File: src/rtl/zb_tx_pkg.sv
// zb_tx_pkg: shared types and constants for the nibble packer / serializer.
package zb_tx_pkg;
    typedef logic [3:0] nibble_t;
    typedef logic [7:0] byte_t;
    typedef enum logic [1:0] {IDLE, SHIFT, PAR} ser_state_t;
    localparam int BITS_PER_BYTE = 8;
endpackage

File: src/rtl/nibble_byte_fifo.sv
// nibble_byte_fifo: synchronous byte FIFO with registered occupancy count.
// A push while full is honoured only when a pop happens in the same cycle.
module nibble_byte_fifo
    import zb_tx_pkg::*;
#(
    parameter int DEPTH = 4
) (
    input  logic                   clk,
    input  logic                   rst_n,
    input  logic                   push,
    input  logic                   pop,
    input  byte_t                  wdata,
    output byte_t                  rdata,
    output logic [$clog2(DEPTH):0] count,
    output logic                   full,
    output logic                   empty
);
    localparam int AW = $clog2(DEPTH);
    localparam int CW = AW + 1;

    byte_t         mem_q [DEPTH];
    logic [AW-1:0] wptr_q, wptr_d, rptr_q, rptr_d;
    logic [AW:0]   count_q, count_d;
    logic          do_push, do_pop;

    assign full  = count_q == CW'(DEPTH);
    assign empty = count_q == '0;
    assign count = count_q;
    assign rdata = mem_q[rptr_q];

    always_comb begin
        do_pop  = pop && !empty;
        do_push = push && (!full || do_pop);
        wptr_d  = do_push ? wptr_q + 1'b1 : wptr_q;
        rptr_d  = do_pop ? rptr_q + 1'b1 : rptr_q;
        count_d = count_q + CW'(do_push) - CW'(do_pop);
    end

    always_ff @(posedge clk or negedge rst_n) begin
        if (!rst_n) begin
            wptr_q  <= '0;
            rptr_q  <= '0;
            count_q <= '0;
        end else begin
            wptr_q  <= wptr_d;
            rptr_q  <= rptr_d;
            count_q <= count_d;
        end
    end

    always_ff @(posedge clk) begin
        if (do_push) mem_q[wptr_q] <= wdata;
    end
endmodule

File: src/rtl/nibble_pack_tx.sv
// nibble_pack_tx: packs nibble pairs (low first) into bytes, buffers them and shifts them
// out LSB-first on one pin. Define NIBBLE_PACK_PARITY_EN to append an even-parity bit per frame.
module nibble_pack_tx
    import zb_tx_pkg::*;
#(
    parameter int DEPTH   = 4,
    parameter int CLK_DIV = 4
) (
    input  logic                   inClock,
    input  logic                   inReset,
    input  logic [3:0]             inNibble,
    input  logic                   inNibbleValid,
    output logic                   outNibbleReady,
    input  logic                   inFlush,
    output logic                   outSerData,
    output logic                   outSerFrame,
    output logic                   outBitStrobe,
    output logic [$clog2(DEPTH):0] outFifoCount,
    output logic                   outOverflow
);
    localparam int            DW       = (CLK_DIV > 1) ? $clog2(CLK_DIV) : 1;
    localparam logic [DW-1:0] DIV_LAST = DW'(CLK_DIV - 1);
    localparam logic [2:0]    BIT_LAST = 3'(BITS_PER_BYTE - 1);

    nibble_t       hold_q, hold_d;
    logic          hold_vld_q, hold_vld_d;
    logic          ovf_q, ovf_d;
    logic          rdy_en_q;
    ser_state_t    state_q, state_d;
    byte_t         shreg_q, shreg_d;
    logic [2:0]    bitcnt_q, bitcnt_d;
    logic [DW-1:0] divcnt_q, divcnt_d;
    logic          frame_q, frame_d, data_q, data_d, strobe_q, strobe_d;
    logic          push, pop, full, empty, fin, accept, room;
    byte_t         wdata, rdata;
`ifdef NIBBLE_PACK_PARITY_EN
    logic          par_q, par_d;
`endif

    nibble_byte_fifo #(.DEPTH(DEPTH)) u_fifo (
        .clk   (inClock),
        .rst_n (inReset),
        .push  (push),
        .pop   (pop),
        .wdata (wdata),
        .rdata (rdata),
        .count (outFifoCount),
        .full  (full),
        .empty (empty)
    );

    // A byte may enter a full FIFO only when the serializer pops in the same cycle
    assign room           = !full || pop;
    assign outNibbleReady = rdy_en_q && room;
    assign accept         = inNibbleValid && outNibbleReady;
    assign outSerData     = data_q;
    assign outSerFrame    = frame_q;
    assign outBitStrobe   = strobe_q;
    assign outOverflow    = ovf_q;

    always_comb begin
        hold_d     = hold_q;
        hold_vld_d = hold_vld_q;
        push       = 1'b0;
        wdata      = {inNibble, hold_q};
        if (accept) begin
            push       = hold_vld_q;
            hold_d     = hold_vld_q ? hold_q : inNibble;
            hold_vld_d = !hold_vld_q;
        end
        if (inFlush && hold_vld_d && room) begin
            push       = 1'b1;
            wdata      = {4'h0, hold_d};
            hold_vld_d = 1'b0;
        end
        ovf_d = ovf_q || (inNibbleValid && !outNibbleReady);
    end

    always_comb begin
        state_d  = state_q;
        shreg_d  = shreg_q;
        bitcnt_d = bitcnt_q;
        divcnt_d = (divcnt_q == DIV_LAST) ? '0 : divcnt_q + 1'b1;
        pop      = 1'b0;
        fin      = 1'b0;
`ifdef NIBBLE_PACK_PARITY_EN
        par_d    = par_q;
`endif
        case (state_q)
            SHIFT: begin
                if (divcnt_q == DIV_LAST) begin
                    shreg_d  = shreg_q >> 1;
                    bitcnt_d = bitcnt_q + 3'd1;
                end
`ifdef NIBBLE_PACK_PARITY_EN
                if (divcnt_q == DIV_LAST && bitcnt_q == BIT_LAST) state_d = PAR;
            end
            PAR: fin = divcnt_q == DIV_LAST;
`else
                fin = divcnt_q == DIV_LAST && bitcnt_q == BIT_LAST;
            end
`endif
            default: fin = 1'b1;
        endcase
        // End of frame (or idle): reload straight from the FIFO so frames run back to back
        if (fin) begin
            pop      = !empty;
            state_d  = empty ? IDLE : SHIFT;
            shreg_d  = rdata;
            bitcnt_d = '0;
            divcnt_d = '0;
`ifdef NIBBLE_PACK_PARITY_EN
            par_d    = ^rdata;
`endif
        end
        frame_d  = state_d != IDLE;
`ifdef NIBBLE_PACK_PARITY_EN
        data_d   = (state_d == SHIFT && shreg_d[0]) || (state_d == PAR && par_d);
`else
        data_d   = state_d == SHIFT && shreg_d[0];
`endif
        strobe_d = frame_d && divcnt_d == '0;
    end

    always_ff @(posedge inClock or negedge inReset) begin
        if (!inReset) begin
            hold_q     <= '0;
            hold_vld_q <= 1'b0;
            ovf_q      <= 1'b0;
            rdy_en_q   <= 1'b0;
            state_q    <= IDLE;
            shreg_q    <= '0;
            bitcnt_q   <= '0;
            divcnt_q   <= '0;
            frame_q    <= 1'b0;
            data_q     <= 1'b0;
            strobe_q   <= 1'b0;
`ifdef NIBBLE_PACK_PARITY_EN
            par_q      <= 1'b0;
`endif
        end else begin
            hold_q     <= hold_d;
            hold_vld_q <= hold_vld_d;
            ovf_q      <= ovf_d;
            rdy_en_q   <= 1'b1;
            state_q    <= state_d;
            shreg_q    <= shreg_d;
            bitcnt_q   <= bitcnt_d;
            divcnt_q   <= divcnt_d;
            frame_q    <= frame_d;
            data_q     <= data_d;
            strobe_q   <= strobe_d;
`ifdef NIBBLE_PACK_PARITY_EN
            par_q      <= par_d;
`endif
        end
    end
endmodule

File: config.mk
export PLATFORM = ihp-sg13g2
export DESIGN_NAME = nibble_pack_tx
export DESIGN_NICKNAME = d
export VERILOG_FILES = /design/src/rtl/zb_tx_pkg.sv /design/src/rtl/nibble_byte_fifo.sv /design/src/rtl/nibble_pack_tx.sv
export SDC_FILE = /design/constraint.sdc
export NUM_CORES = 1
export LEC_CHECK = 0
export BUFFER_PORTS_ARGS = -buffer_cell sg13g2_buf_2
export CAP_MARGIN = 10
export CORE_UTILIZATION = 45
export CTS_CLUSTER_SIZE = 6
export DETAILED_ROUTE_END_ITERATION = 6
export REMOVE_ABC_BUFFERS = 1
export SYNTH_ARGS = -nofsm -noshare
export SYNTH_HDL_FRONTEND = slang
export SYNTH_SLANG_ARGS = --single-unit
File: constraint.sdc
create_clock -name inClock -period 2.5 [get_ports inClock]
set_clock_uncertainty 0.05 [all_clocks]
set_input_delay 0.5 -clock inClock [delete_from_list [all_inputs] [get_ports inClock]]
set_output_delay 0.5 -clock inClock [all_outputs]
set_load 0.05 [all_outputs]
==> results.sh, run 1 <==
export IMPL_outcome="complete, but fails checks"
export IMPL_violations="fanout limit"
export IMPL_cts_htree_levels=4
export IMPL_die_area_um2=20600
export IMPL_final_min_period_over_clock_period_pct=73.7
export IMPL_finish_utilization_pct=53.0
export IMPL_routed_wirelength_mm=8.03
export IMPL_worst_path_most_repeated_cell="sg13g2_nor2_1"
export IMPL_numCtsBuffers=17
export IMPL_most_common_layout_cells="sg13g2_dfrbpq_1, sg13g2_o21ai_1, sg13g2_nand2_1, sg13g2_tiehi, sg13g2_buf_1"
export IMPL_ys_ff_latch=62
export IMPL_post_cts_resize_count=0
export IMPL_cp_data_required_time_ns=1.95
export IMPL_post_dp_cell_area_um2=5650
export IMPL_root_buffer="sg13g2_buf_4"
export IMPL_timing_critical_path_from="divcnt_q[0]"
export IMPL_worst_hold_path_num_cells=2
export IMPL_synth_yosys_seq_area_share_pct=57.4
export IMPL_finalInstanceArea_um2=6050
export IMPL_synth_main_ff_cell="sg13g2_dfrbpq_1"
export IMPL_clockBufferDepth=2
export IMPL_period_minus_slack_ns=1.84
export IMPL_detail_route_first_pass_iterations=4
export IMPL_irDropWorstVdd_uv=5740
export IMPL_hold_buffers=0
export IMPL_worst_skew_pair_late_latency_ns=0.33
export IMPL_die_h_um=143
export IMPL_initial_utilization_pct=46.3
export IMPL_count_of_input_and_output_buffers=15
export IMPL_worst_setup_path_start_kind="register"
export IMPL_power_total_mw=3.56
export IMPL_drtAntennaViolNets=0
export IMPL_fp_row_count=28
export IMPL_remaining_drcs=0
export IMPL_postCtsSetupRepairBufs=0
export IMPL_drive_gt1_share_pct=11.5
export IMPL_ioPinCount=16
export IMPL_mostFrequentLayoutCell="sg13g2_dfrbpq_1"
export IMPL_min_delay_path_class="register to register"
export IMPL_timing_critical_path_slowest_stage_cell="sg13g2_dfrbpq_1"
export IMPL_timing_critical_path_arrival_ns=1.29
export IMPL_tap_cell_count=0
export IMPL_total_of_fill_cells_in_the_finished_design=645
export IMPL_power_static_leakage_nw=365
export IMPL_ys_warn_count=1
export IMPL_report_final_slew_viol_count=0
export IMPL_power_per_cell_area_nw_per_um2=587
export IMPL_wl_metal3_mm=3.66
export IMPL_achievable_frequency_mhz=543
export IMPL_finish_net_count=347
export IMPL_overflow=0
export IMPL_final_hold_violation_count=0
export IMPL_final_setup_tns_ns=0
export IMPL_vias_per_cell=5.96
export IMPL_crit_type="register to output pin"
export IMPL_grt_pass1_vias=2160
export IMPL_grt_pass1_wl_mm=13.5
export IMPL_grt_total_usage_pct=6.04
export IMPL_min_delay_start="u_fifo.mem_q[1][5]"
export IMPL_antenna_cells=0
export IMPL_synthesis_area_um2=5290
export IMPL_post_drt_wl_per_cell_um=23.7
export IMPL_critical_path_endpoint_type="output pin"
export IMPL_crit_chain="and4_2 -> a21o_2 -> nor2_1 -> nor2_1 -> buf_2"
export IMPL_drtIter0Drc=99
export IMPL_max_slew_worst_pin_slew_ns=0.391
export IMPL_cts_tree="done"
export IMPL_post_synth_num_cell_types=32
export IMPL_worst_setup_hold_path_clk_slew_ns=0.03
export IMPL_critical_path_reg2reg_startpoint="divcnt_q[0]"
export IMPL_metal2_wl_mm=4.24
export IMPL_slew_headroom_pct=84.4
export IMPL_clkSinkCount=62
export IMPL_crit_path_max_incr_delay_ns=0.25
export IMPL_r2r_setup_slack_ns=0.95
export IMPL_area_growth_pct=14.4
export IMPL_post_synth_inst_count=267
export IMPL_timing_final_setup_violations=0
export IMPL_maximum_number_of_pins_on_one_net_before_global_route_repair=17
export IMPL_metal4RoutedLength_um=137
export IMPL_postSynthAreaPerCell_um2=19.8
export IMPL_grt_antenna_before_repair=0
export IMPL_detailed_route_via_count=2019
export IMPL_rsz_0062_raised_after_global_routing="false"
export IMPL_number_of_max_fanout_violations_in_the_final_report=1
export IMPL_timing_reg2reg_worst_path_depth=7
export IMPL_die_width_um=143
export IMPL_core_area_um2=11400
export IMPL_timing_max_cap_violations=0
export IMPL_crit_fanout=6
export IMPL_routabilityCongestion=0.467
export IMPL_dp_hpwl_mm=6.04
[state kept, by name, indices dropped and copies added (netlist names)]
| register | cells |
|---|---|
| divcnt_q | 2 |
| u_fifo.count | 3 |
| u_fifo.wptr_q | 2 |
| outBitStrobe | 1 |
| hold_vld_q | 1 |
| bitcnt_q | 3 |
| outOverflow | 1 |
| outSerFrame | 1 |
| u_fifo.rptr_q | 2 |
| shreg_q | 8 |
| rdy_en_q | 1 |
| outSerData | 1 |
| u_fifo.mem_q | 32 |
| hold_q | 4 |
[metrics by stage]
step	hold slack (ns)	setup slack (ns)	instances
after floorplan	0.212	0.954	286
after global placement	0.221	0.947	320
after detailed placement	0.227	0.927	320
after CTS	0.236	0.635	339
after global routing	0.254	0.541	339
final	0.236	0.658	339
[cells by family (layout without fill, tap and decap cells)]
family / count (synthesis) / after routing / synth area share, %
other: 1 / 33 / 0.137
buffers and inverters: 27 / 67 / 4.35
AO/OA/AOI/OAI: 57 / 57 / 10.3
flip-flops: 62 / 62 / 57.4
AND/OR/NAND/NOR: 85 / 85 / 13.4
XOR/XNOR: 9 / 9 / 2.47
multiplexers: 26 / 26 / 11.9
[routing by layer]
layer,global-route usage (%),part of all wire [%],vias up
Metal1,-,-,1094
Metal2,14.9,53,899
Metal3,9.85,46,26
Metal4,0,1.7,0
Metal5,0,0,-
[final timing paths]
check,end
max,outNibbleReady
min,u_fifo.mem_q[1][5]
max reg2reg,u_fifo.mem_q[1][6]
min reg2reg,u_fifo.mem_q[1][5]
max in group asynchronous,divcnt_q[1]
min in group asynchronous,outOverflow
[synthesized netlist by cell type, types with 2 or more instances]
cell type	instances	area, µm²
sg13g2_inv_1	13	70.8
sg13g2_buf_1	3	21.8
sg13g2_xor2_1	4	58.1
sg13g2_nand3_1	6	54.4
sg13g2_nor3_1	7	63.5
sg13g2_nor4_1	4	43.5
sg13g2_mux4_1	8	305
sg13g2_o21ai_1	45	408
sg13g2_buf_4	4	58.1
sg13g2_nand2b_1	4	36.3
sg13g2_a22oi_1	7	75.9
sg13g2_xnor2_1	5	72.6
sg13g2_or3_1	2	25.4
sg13g2_a21oi_1	2	18.1
sg13g2_nor2_1	13	94.3
sg13g2_dfrbpq_1	62	3040
sg13g2_buf_2	5	45.4
sg13g2_nand2_1	39	283
sg13g2_and2_1	4	36.3
sg13g2_mux2_1	18	327
[cell type report]
| class | count | area (µm²) | area share (%) |
|---|---|---|---|
| sequential | 62 | 3040 | 50.2 |
| multi-input combinational | 177 | 2020 | 33.4 |
| inverter | 14 | 81.6 | 1.35 |
| clock inverter | 2 | 10.9 | 0.180 |
| timing repair buffer | 34 | 274 | 4.53 |
| clock buffer | 17 | 392 | 6.47 |
| tie | 33 | 240 | 3.96 |
[critical path: cells and delay by family, from the launching register on]
family | cells | cell delay (ns)
buffers and inverters | 1 | 0.16
DFF | 1 | 0.25
and+or+nand+nor | 3 | 0.38
AOI/OAI and AO/OA | 1 | 0.16
[power by group]
| group | total, mW | internal (mW) | switching (mW) |
|---|---|---|---|
| clock | 0.754 | 0.483 | 0.270 |
| combinational | 0.768 | 0.392 | 0.376 |
| sequential | 2.03 | 1.88 | 0.155 |
| total | 3.56 | 2.75 | 0.802 |
(Power assumes the default switching activity.)
==> run 2, diff against run 1 <==
==> constraint.sdc (replaced) <==
create_clock -name inClock -period 1.82 [get_ports inClock]
set_clock_uncertainty 0.05 [all_clocks]
set_input_delay 0.364 -clock inClock [delete_from_list [all_inputs] [get_ports inClock]]
set_output_delay 0.364 -clock inClock [all_outputs]
set_load 0.05 [all_outputs]
==> results.sh, run 2 (same netlist as run 1, synthesis figures left out) <==
export IMPL_period_minus_slack_ns=1.71
export IMPL_postCtsSetupRepairBufs=0
export IMPL_routed_wirelength_mm=7.87
export IMPL_cts_tree="done"
export IMPL_final_setup_tns_ns=0
export IMPL_cts_htree_levels=4
export IMPL_post_dp_cell_area_um2=5670
export IMPL_min_delay_start="inFlush"
export IMPL_violations="fanout limit"
export IMPL_worst_skew_pair_late_latency_ns=0.33
export IMPL_finish_net_count=349
export IMPL_numCtsBuffers=17
export IMPL_critical_path_reg2reg_startpoint="divcnt_q[1]"
export IMPL_timing_rr_end="u_fifo.mem_q[3][5]"
export IMPL_grt_metal4_usage_pct=0
export IMPL_most_common_layout_cells="sg13g2_dfrbpq_1, sg13g2_o21ai_1, sg13g2_nand2_1, sg13g2_tiehi, sg13g2_buf_1"
export IMPL_die_width_um=143
export IMPL_power_per_cell_area_nw_per_um2=803
export IMPL_irDropWorstVdd_uv=7640
export IMPL_grt_pass1_wl_mm=12.7
export IMPL_drtAntennaViolNets=0
export IMPL_grtUsagemetal3_pct=9.45
export IMPL_critical_path_endpoint_type="output pin"
export IMPL_grt_busiest_layer="Metal2"
export IMPL_crit_type="register to output pin"
export IMPL_initial_utilization_pct=46.3
export IMPL_outcome="complete, but fails checks"
export IMPL_overflow=0
export IMPL_timing_critical_path_arrival_ns=1.30
export IMPL_mostFrequentLayoutCell="sg13g2_dfrbpq_1"
export IMPL_post_layout_nonfiller_instances=341
export IMPL_clkSinkCount=62
export IMPL_largest_register_ffs=32
export IMPL_slew_headroom_pct=84.6
export IMPL_vias_per_cell=5.86
export IMPL_drtIter0Drc=121
export IMPL_timing_reg2reg_worst_path_depth=6
export IMPL_top_register_by_number_of_flip_flops="u_fifo.mem_q"
export IMPL_cp_data_required_time_ns=1.41
export IMPL_count_of_input_and_output_buffers=15
export IMPL_antenna_cells=0
export IMPL_grt_pass1_vias=2093
export IMPL_timing_max_cap_violations=0
export IMPL_report_final_slew_viol_count=0
export IMPL_final_min_period_over_clock_period_pct=94.1
export IMPL_max_slew_worst_pin_slew_ns=0.385
export IMPL_area_growth_pct=14.8
export IMPL_root_buffer="sg13g2_buf_4"
export IMPL_maximum_number_of_pins_on_one_net_before_global_route_repair=17
export IMPL_post_cts_resize_count=0
export IMPL_clockBufferDepth=2
export IMPL_top_regs="u_fifo.mem_q (32), shreg_q (8), hold_q (4)"
export IMPL_power_static_leakage_nw=373
export IMPL_timing_final_setup_violations=0
export IMPL_drive_gt1_share_pct=12.0
export IMPL_detailed_route_via_count=1999
export IMPL_finalInstanceArea_um2=6080
export IMPL_worst_setup_path_start_kind="register"
export IMPL_ioPinCount=16
export IMPL_detail_route_first_pass_iterations=4
export IMPL_number_of_max_fanout_violations_in_the_final_report=1
export IMPL_worst_setup_hold_path_clk_slew_ns=0.03
export IMPL_r2r_setup_slack_ns=0.42
export IMPL_hold_end="hold_vld_q"
export IMPL_dp_hpwl_mm=6.03
export IMPL_crit_fanout=7
export IMPL_core_area_um2=11400
export IMPL_die_h_um=143
export IMPL_rsz_0062_raised_after_global_routing="false"
export IMPL_fp_row_count=28
export IMPL_worst_hold_path_num_cells=2
export IMPL_hold_buffers=0
export IMPL_achievable_frequency_mhz=584
export IMPL_min_delay_path_class="primary input to register"
export IMPL_use_metal2_pct=14.1
export IMPL_remaining_drcs=0
export IMPL_tap_cell_count=0
export IMPL_area_sequential_um2=3040
export IMPL_power_total_mw=4.88
export IMPL_grt_total_usage_pct=5.75
export IMPL_die_area_um2=20600
export IMPL_placed_cell_count=322
export IMPL_grt_antenna_before_repair=0
export IMPL_final_hold_violation_count=0
export IMPL_post_drt_wl_per_cell_um=23.1
export IMPL_multi_input_area_um2=2020
export IMPL_routabilityCongestion=0.465
export IMPL_total_of_fill_cells_in_the_finished_design=612
==> run 2: final cells by class <==
class	count	area share (%)
clock inverter	2	0.179
clock buffer	17	6.45
multi-input combinational	177	33.2
sequential	62	50.0
inverter	14	1.34
timing repair buffer	36	4.87
tie	33	3.94
==> run 2: worst max-delay path, cell delays in order (launching register included) <==
cell	delay, ns
sg13g2_dfrbpq_1	0.23
sg13g2_and4_2	0.24
sg13g2_a21o_2	0.18
sg13g2_nor2_1	0.07
sg13g2_nor2_1	0.11
sg13g2_buf_4	0.16
==> run 2: report_power, final <==
group          internal (mW)  switching, mW
clock                  0.663          0.364
sequential              2.58          0.251
combinational          0.539          0.481
total                   3.78           1.10
==> run 2: how the worst max path moves through the flow <==
stage	cells past startpoint	slack, ns	endpoint	startpoint
6_report	5	0.11	outNibbleReady	divcnt_q[1]
5_1_grt	5	0.0004	outNibbleReady	divcnt_q[1]
4_1_cts	5	0.08	outNibbleReady	divcnt_q[0]
3_5_place_dp	6	0.39	u_fifo.mem_q[1][0]	inNibbleValid
3_3_place_gp	7	0.39	u_fifo.mem_q[1][2]	inNibbleValid
2_1_floorplan	5	0.41	u_fifo.mem_q[1][0]	outSerFrame
==> run 2: per-stage QoR <==
| step | util (%) | setup WS (ns) | hold slack (ns) |
|---|---|---|---|
| 2_1_floorplan | - | 0.408 | 0.212 |
| 3_3_place_gp | 49.6 | 0.395 | 0.221 |
| 3_5_place_dp | 49.6 | 0.394 | 0.227 |
| 4_1_cts | 53.1 | 0.0819 | 0.165 |
| 5_1_grt | 53.2 | 0.000391 | 0.159 |
| 6_report | 53.2 | 0.107 | 0.178 |
==> run 2: routing by layer <==
| layer | vias to the layer above | routed length (µm) |
|---|---|---|
| Metal1 | 1098 | - |
| Metal2 | 877 | 4200 |
| Metal3 | 24 | 3530 |
| Metal4 | 0 | 140 |
| Metal5 | - | 0 |
==> run 3, diff against run 2 <==
--- a/config.mk
+++ b/config.mk
@@ -7,9 +7,12 @@
 export LEC_CHECK = 0
 export BUFFER_PORTS_ARGS = -buffer_cell sg13g2_buf_2
 export CAP_MARGIN = 10
+export CELL_PAD_IN_SITES_DETAIL_PLACEMENT = 1
+export CELL_PAD_IN_SITES_GLOBAL_PLACEMENT = 1
 export CORE_UTILIZATION = 45
 export CTS_CLUSTER_SIZE = 6
 export DETAILED_ROUTE_END_ITERATION = 6
+export PLACE_DENSITY_LB_ADDON = 0.1
 export REMOVE_ABC_BUFFERS = 1
 export SYNTH_ARGS = -nofsm -noshare
 export SYNTH_HDL_FRONTEND = slang
==> results.sh, run 3 (same netlist as run 1, synthesis figures left out) <==
export IMPL_crit_type="register to output pin"
export IMPL_worst_skew_pair_late_latency_ns=0.33
export IMPL_largest_register_ffs=32
export IMPL_grt_total_usage_pct=6.42
export IMPL_timing_critical_path_arrival_ns=1.30
export IMPL_number_of_max_fanout_violations_in_the_final_report=1
export IMPL_max_slew_worst_pin_slew_ns=0.394
export IMPL_count_of_input_and_output_buffers=15
export IMPL_detailed_route_via_count=2010
export IMPL_power_total_mw=4.91
export IMPL_top_regs="u_fifo.mem_q (32), shreg_q (8), hold_q (4)"
export IMPL_die_area_um2=20600
export IMPL_min_delay_path_class="primary input to register"
export IMPL_vias_per_cell=5.93
export IMPL_overflow=0
export IMPL_crit_chain="and4_2 -> a21o_2 -> nor2_1 -> nor2_1 -> buf_4"
export IMPL_timing_critical_path_slowest_stage_cell="sg13g2_dfrbpq_1"
export IMPL_worst_setup_path_start_kind="register"
export IMPL_clockBufferDepth=2
export IMPL_worst_hold_path_num_cells=2
export IMPL_final_min_period_over_clock_period_pct=94.3
export IMPL_remaining_drcs=0
export IMPL_area_growth_pct=14.5
export IMPL_crit_fanout=7
export IMPL_cts_htree_levels=4
export IMPL_die_width_um=143
export IMPL_routed_wirelength_mm=8.85
export IMPL_drive_gt1_share_pct=11.8
export IMPL_critical_path_endpoint_type="output pin"
export IMPL_violations="fanout limit"
export IMPL_post_dp_cell_area_um2=5650
export IMPL_power_static_leakage_nw=341
export IMPL_finalInstanceArea_um2=6060
export IMPL_intPower_mw=3.78
export IMPL_clock_power_share_pct=21.2
export IMPL_maximum_number_of_pins_on_one_net_before_global_route_repair=17
export IMPL_timing_max_cap_violations=0
export IMPL_post_drt_wl_per_cell_um=26.1
export IMPL_die_h_um=143
export IMPL_achievable_frequency_mhz=582
export IMPL_routabilityCongestion=0.497
export IMPL_p_seq_share_pct=57.6
export IMPL_grt_antenna_before_repair=0
export IMPL_clkSinkCount=62
export IMPL_worst_setup_hold_path_clk_slew_ns=0.03
export IMPL_worst_path_most_repeated_cell="sg13g2_nor2_1"
export IMPL_antenna_cells=0
export IMPL_post_cts_resize_count=0
export IMPL_timing_reg2reg_worst_path_depth=5
export IMPL_grt_pass1_wl_mm=14.3
export IMPL_fp_row_count=28
export IMPL_numCtsBuffers=17
export IMPL_core_area_um2=11400
export IMPL_top_register_by_number_of_flip_flops="u_fifo.mem_q"
export IMPL_outcome="complete, but fails checks"
export IMPL_grt_pass1_vias=2216
export IMPL_slew_headroom_pct=84.3
export IMPL_postCtsSetupRepairBufs=0
export IMPL_final_hold_violation_count=0
export IMPL_initial_utilization_pct=46.3
export IMPL_drtAntennaViolNets=0
export IMPL_timing_final_setup_violations=0
export IMPL_crit_path_max_incr_delay_ns=0.24
export IMPL_root_buffer="sg13g2_buf_4"
export IMPL_dp_hpwl_mm=6.64
export IMPL_power_combinational_fraction_pct=21.2
export IMPL_cts_tree="done"
export IMPL_power_per_cell_area_nw_per_um2=810
export IMPL_tap_cell_count=0
export IMPL_report_final_slew_viol_count=0
export IMPL_ioPinCount=16
export IMPL_finish_net_count=347
export IMPL_hold_buffers=0
export IMPL_drtIter0Drc=97
export IMPL_period_minus_slack_ns=1.72
export IMPL_netSwitchingFraction_pct=22.9
export IMPL_cp_data_required_time_ns=1.41
export IMPL_detail_route_first_pass_iterations=4
export IMPL_most_common_layout_cells="sg13g2_dfrbpq_1, sg13g2_o21ai_1, sg13g2_nand2_1, sg13g2_tiehi"
export IMPL_power_net_switching_mw=1.12
export IMPL_irDropWorstVdd_uv=12500
export IMPL_mostFrequentLayoutCell="sg13g2_dfrbpq_1"
## run 3: final timing paths
kind	start	to	slack, ns
min in group asynchronous	inReset	hold_vld_q	0.25
max reg2reg	divcnt_q[0]	u_fifo.mem_q[3][0]	0.37
max in group asynchronous	inReset	shreg_q[1]	1.04
min reg2reg	u_fifo.mem_q[2][0]	u_fifo.mem_q[2][0]	0.23
max	divcnt_q[0]	outNibbleReady	0.10
min	inFlush	hold_vld_q	0.16
## run 3: metal layers
layer   GRT usage [%]  vias up  wire length (µm)
Metal5              0        -                 0
Metal4              0        0                24
Metal3           10.5        8              3980
Metal2           15.8      906              4840
Metal1              -     1096                 -
## run 3: final cells by class
cell class	count	area (µm²)
inverters	14	81.6
flip-flops and latches	62	3040
tie cells	33	240
clock buffers	17	392
fillers	729	5370
repair buffers	34	281
multi-input cells	177	2020
clock inverters	2	10.9
## run 3: power by group through the flow
| stage | Clock (mW) | Combinational (mW) | Sequential, mW |
|---|---|---|---|
| 2_1_floorplan | 0 | 0.724 | 2.85 |
| 3_3_place_gp | 0 | 1.01 | 2.84 |
| 3_5_place_dp | 0 | 1.05 | 2.85 |
| 4_1_cts | 1.06 | 1.05 | 2.83 |
| 5_1_grt | 1.11 | 1.16 | 2.88 |
| 6_report | 1.04 | 1.04 | 2.83 |
## run 3: through the flow
step | util [%] | cells | setup TNS, ns | hold WS [ns] | setup WS [ns]
final | 53.0 | 339 | 0 | 0.162 | 0.103
after global routing | 53.0 | 339 | -0.0306 | 0.133 | -0.0306
after CTS | 53.0 | 339 | 0 | 0.154 | 0.0879
after detailed placement | 49.5 | 320 | 0 | 0.226 | 0.327
after global placement | 49.5 | 320 | 0 | 0.221 | 0.355
after floorplan | - | 286 | 0 | 0.212 | 0.408
## run 3: worst max-delay path: cells and delay by family (launching register included)
kind	cells	cell delay, ns
DFF	1	0.24
AOI/OAI and AO/OA	1	0.17
buffers and inverters	1	0.16
and+or+nand+nor	3	0.41
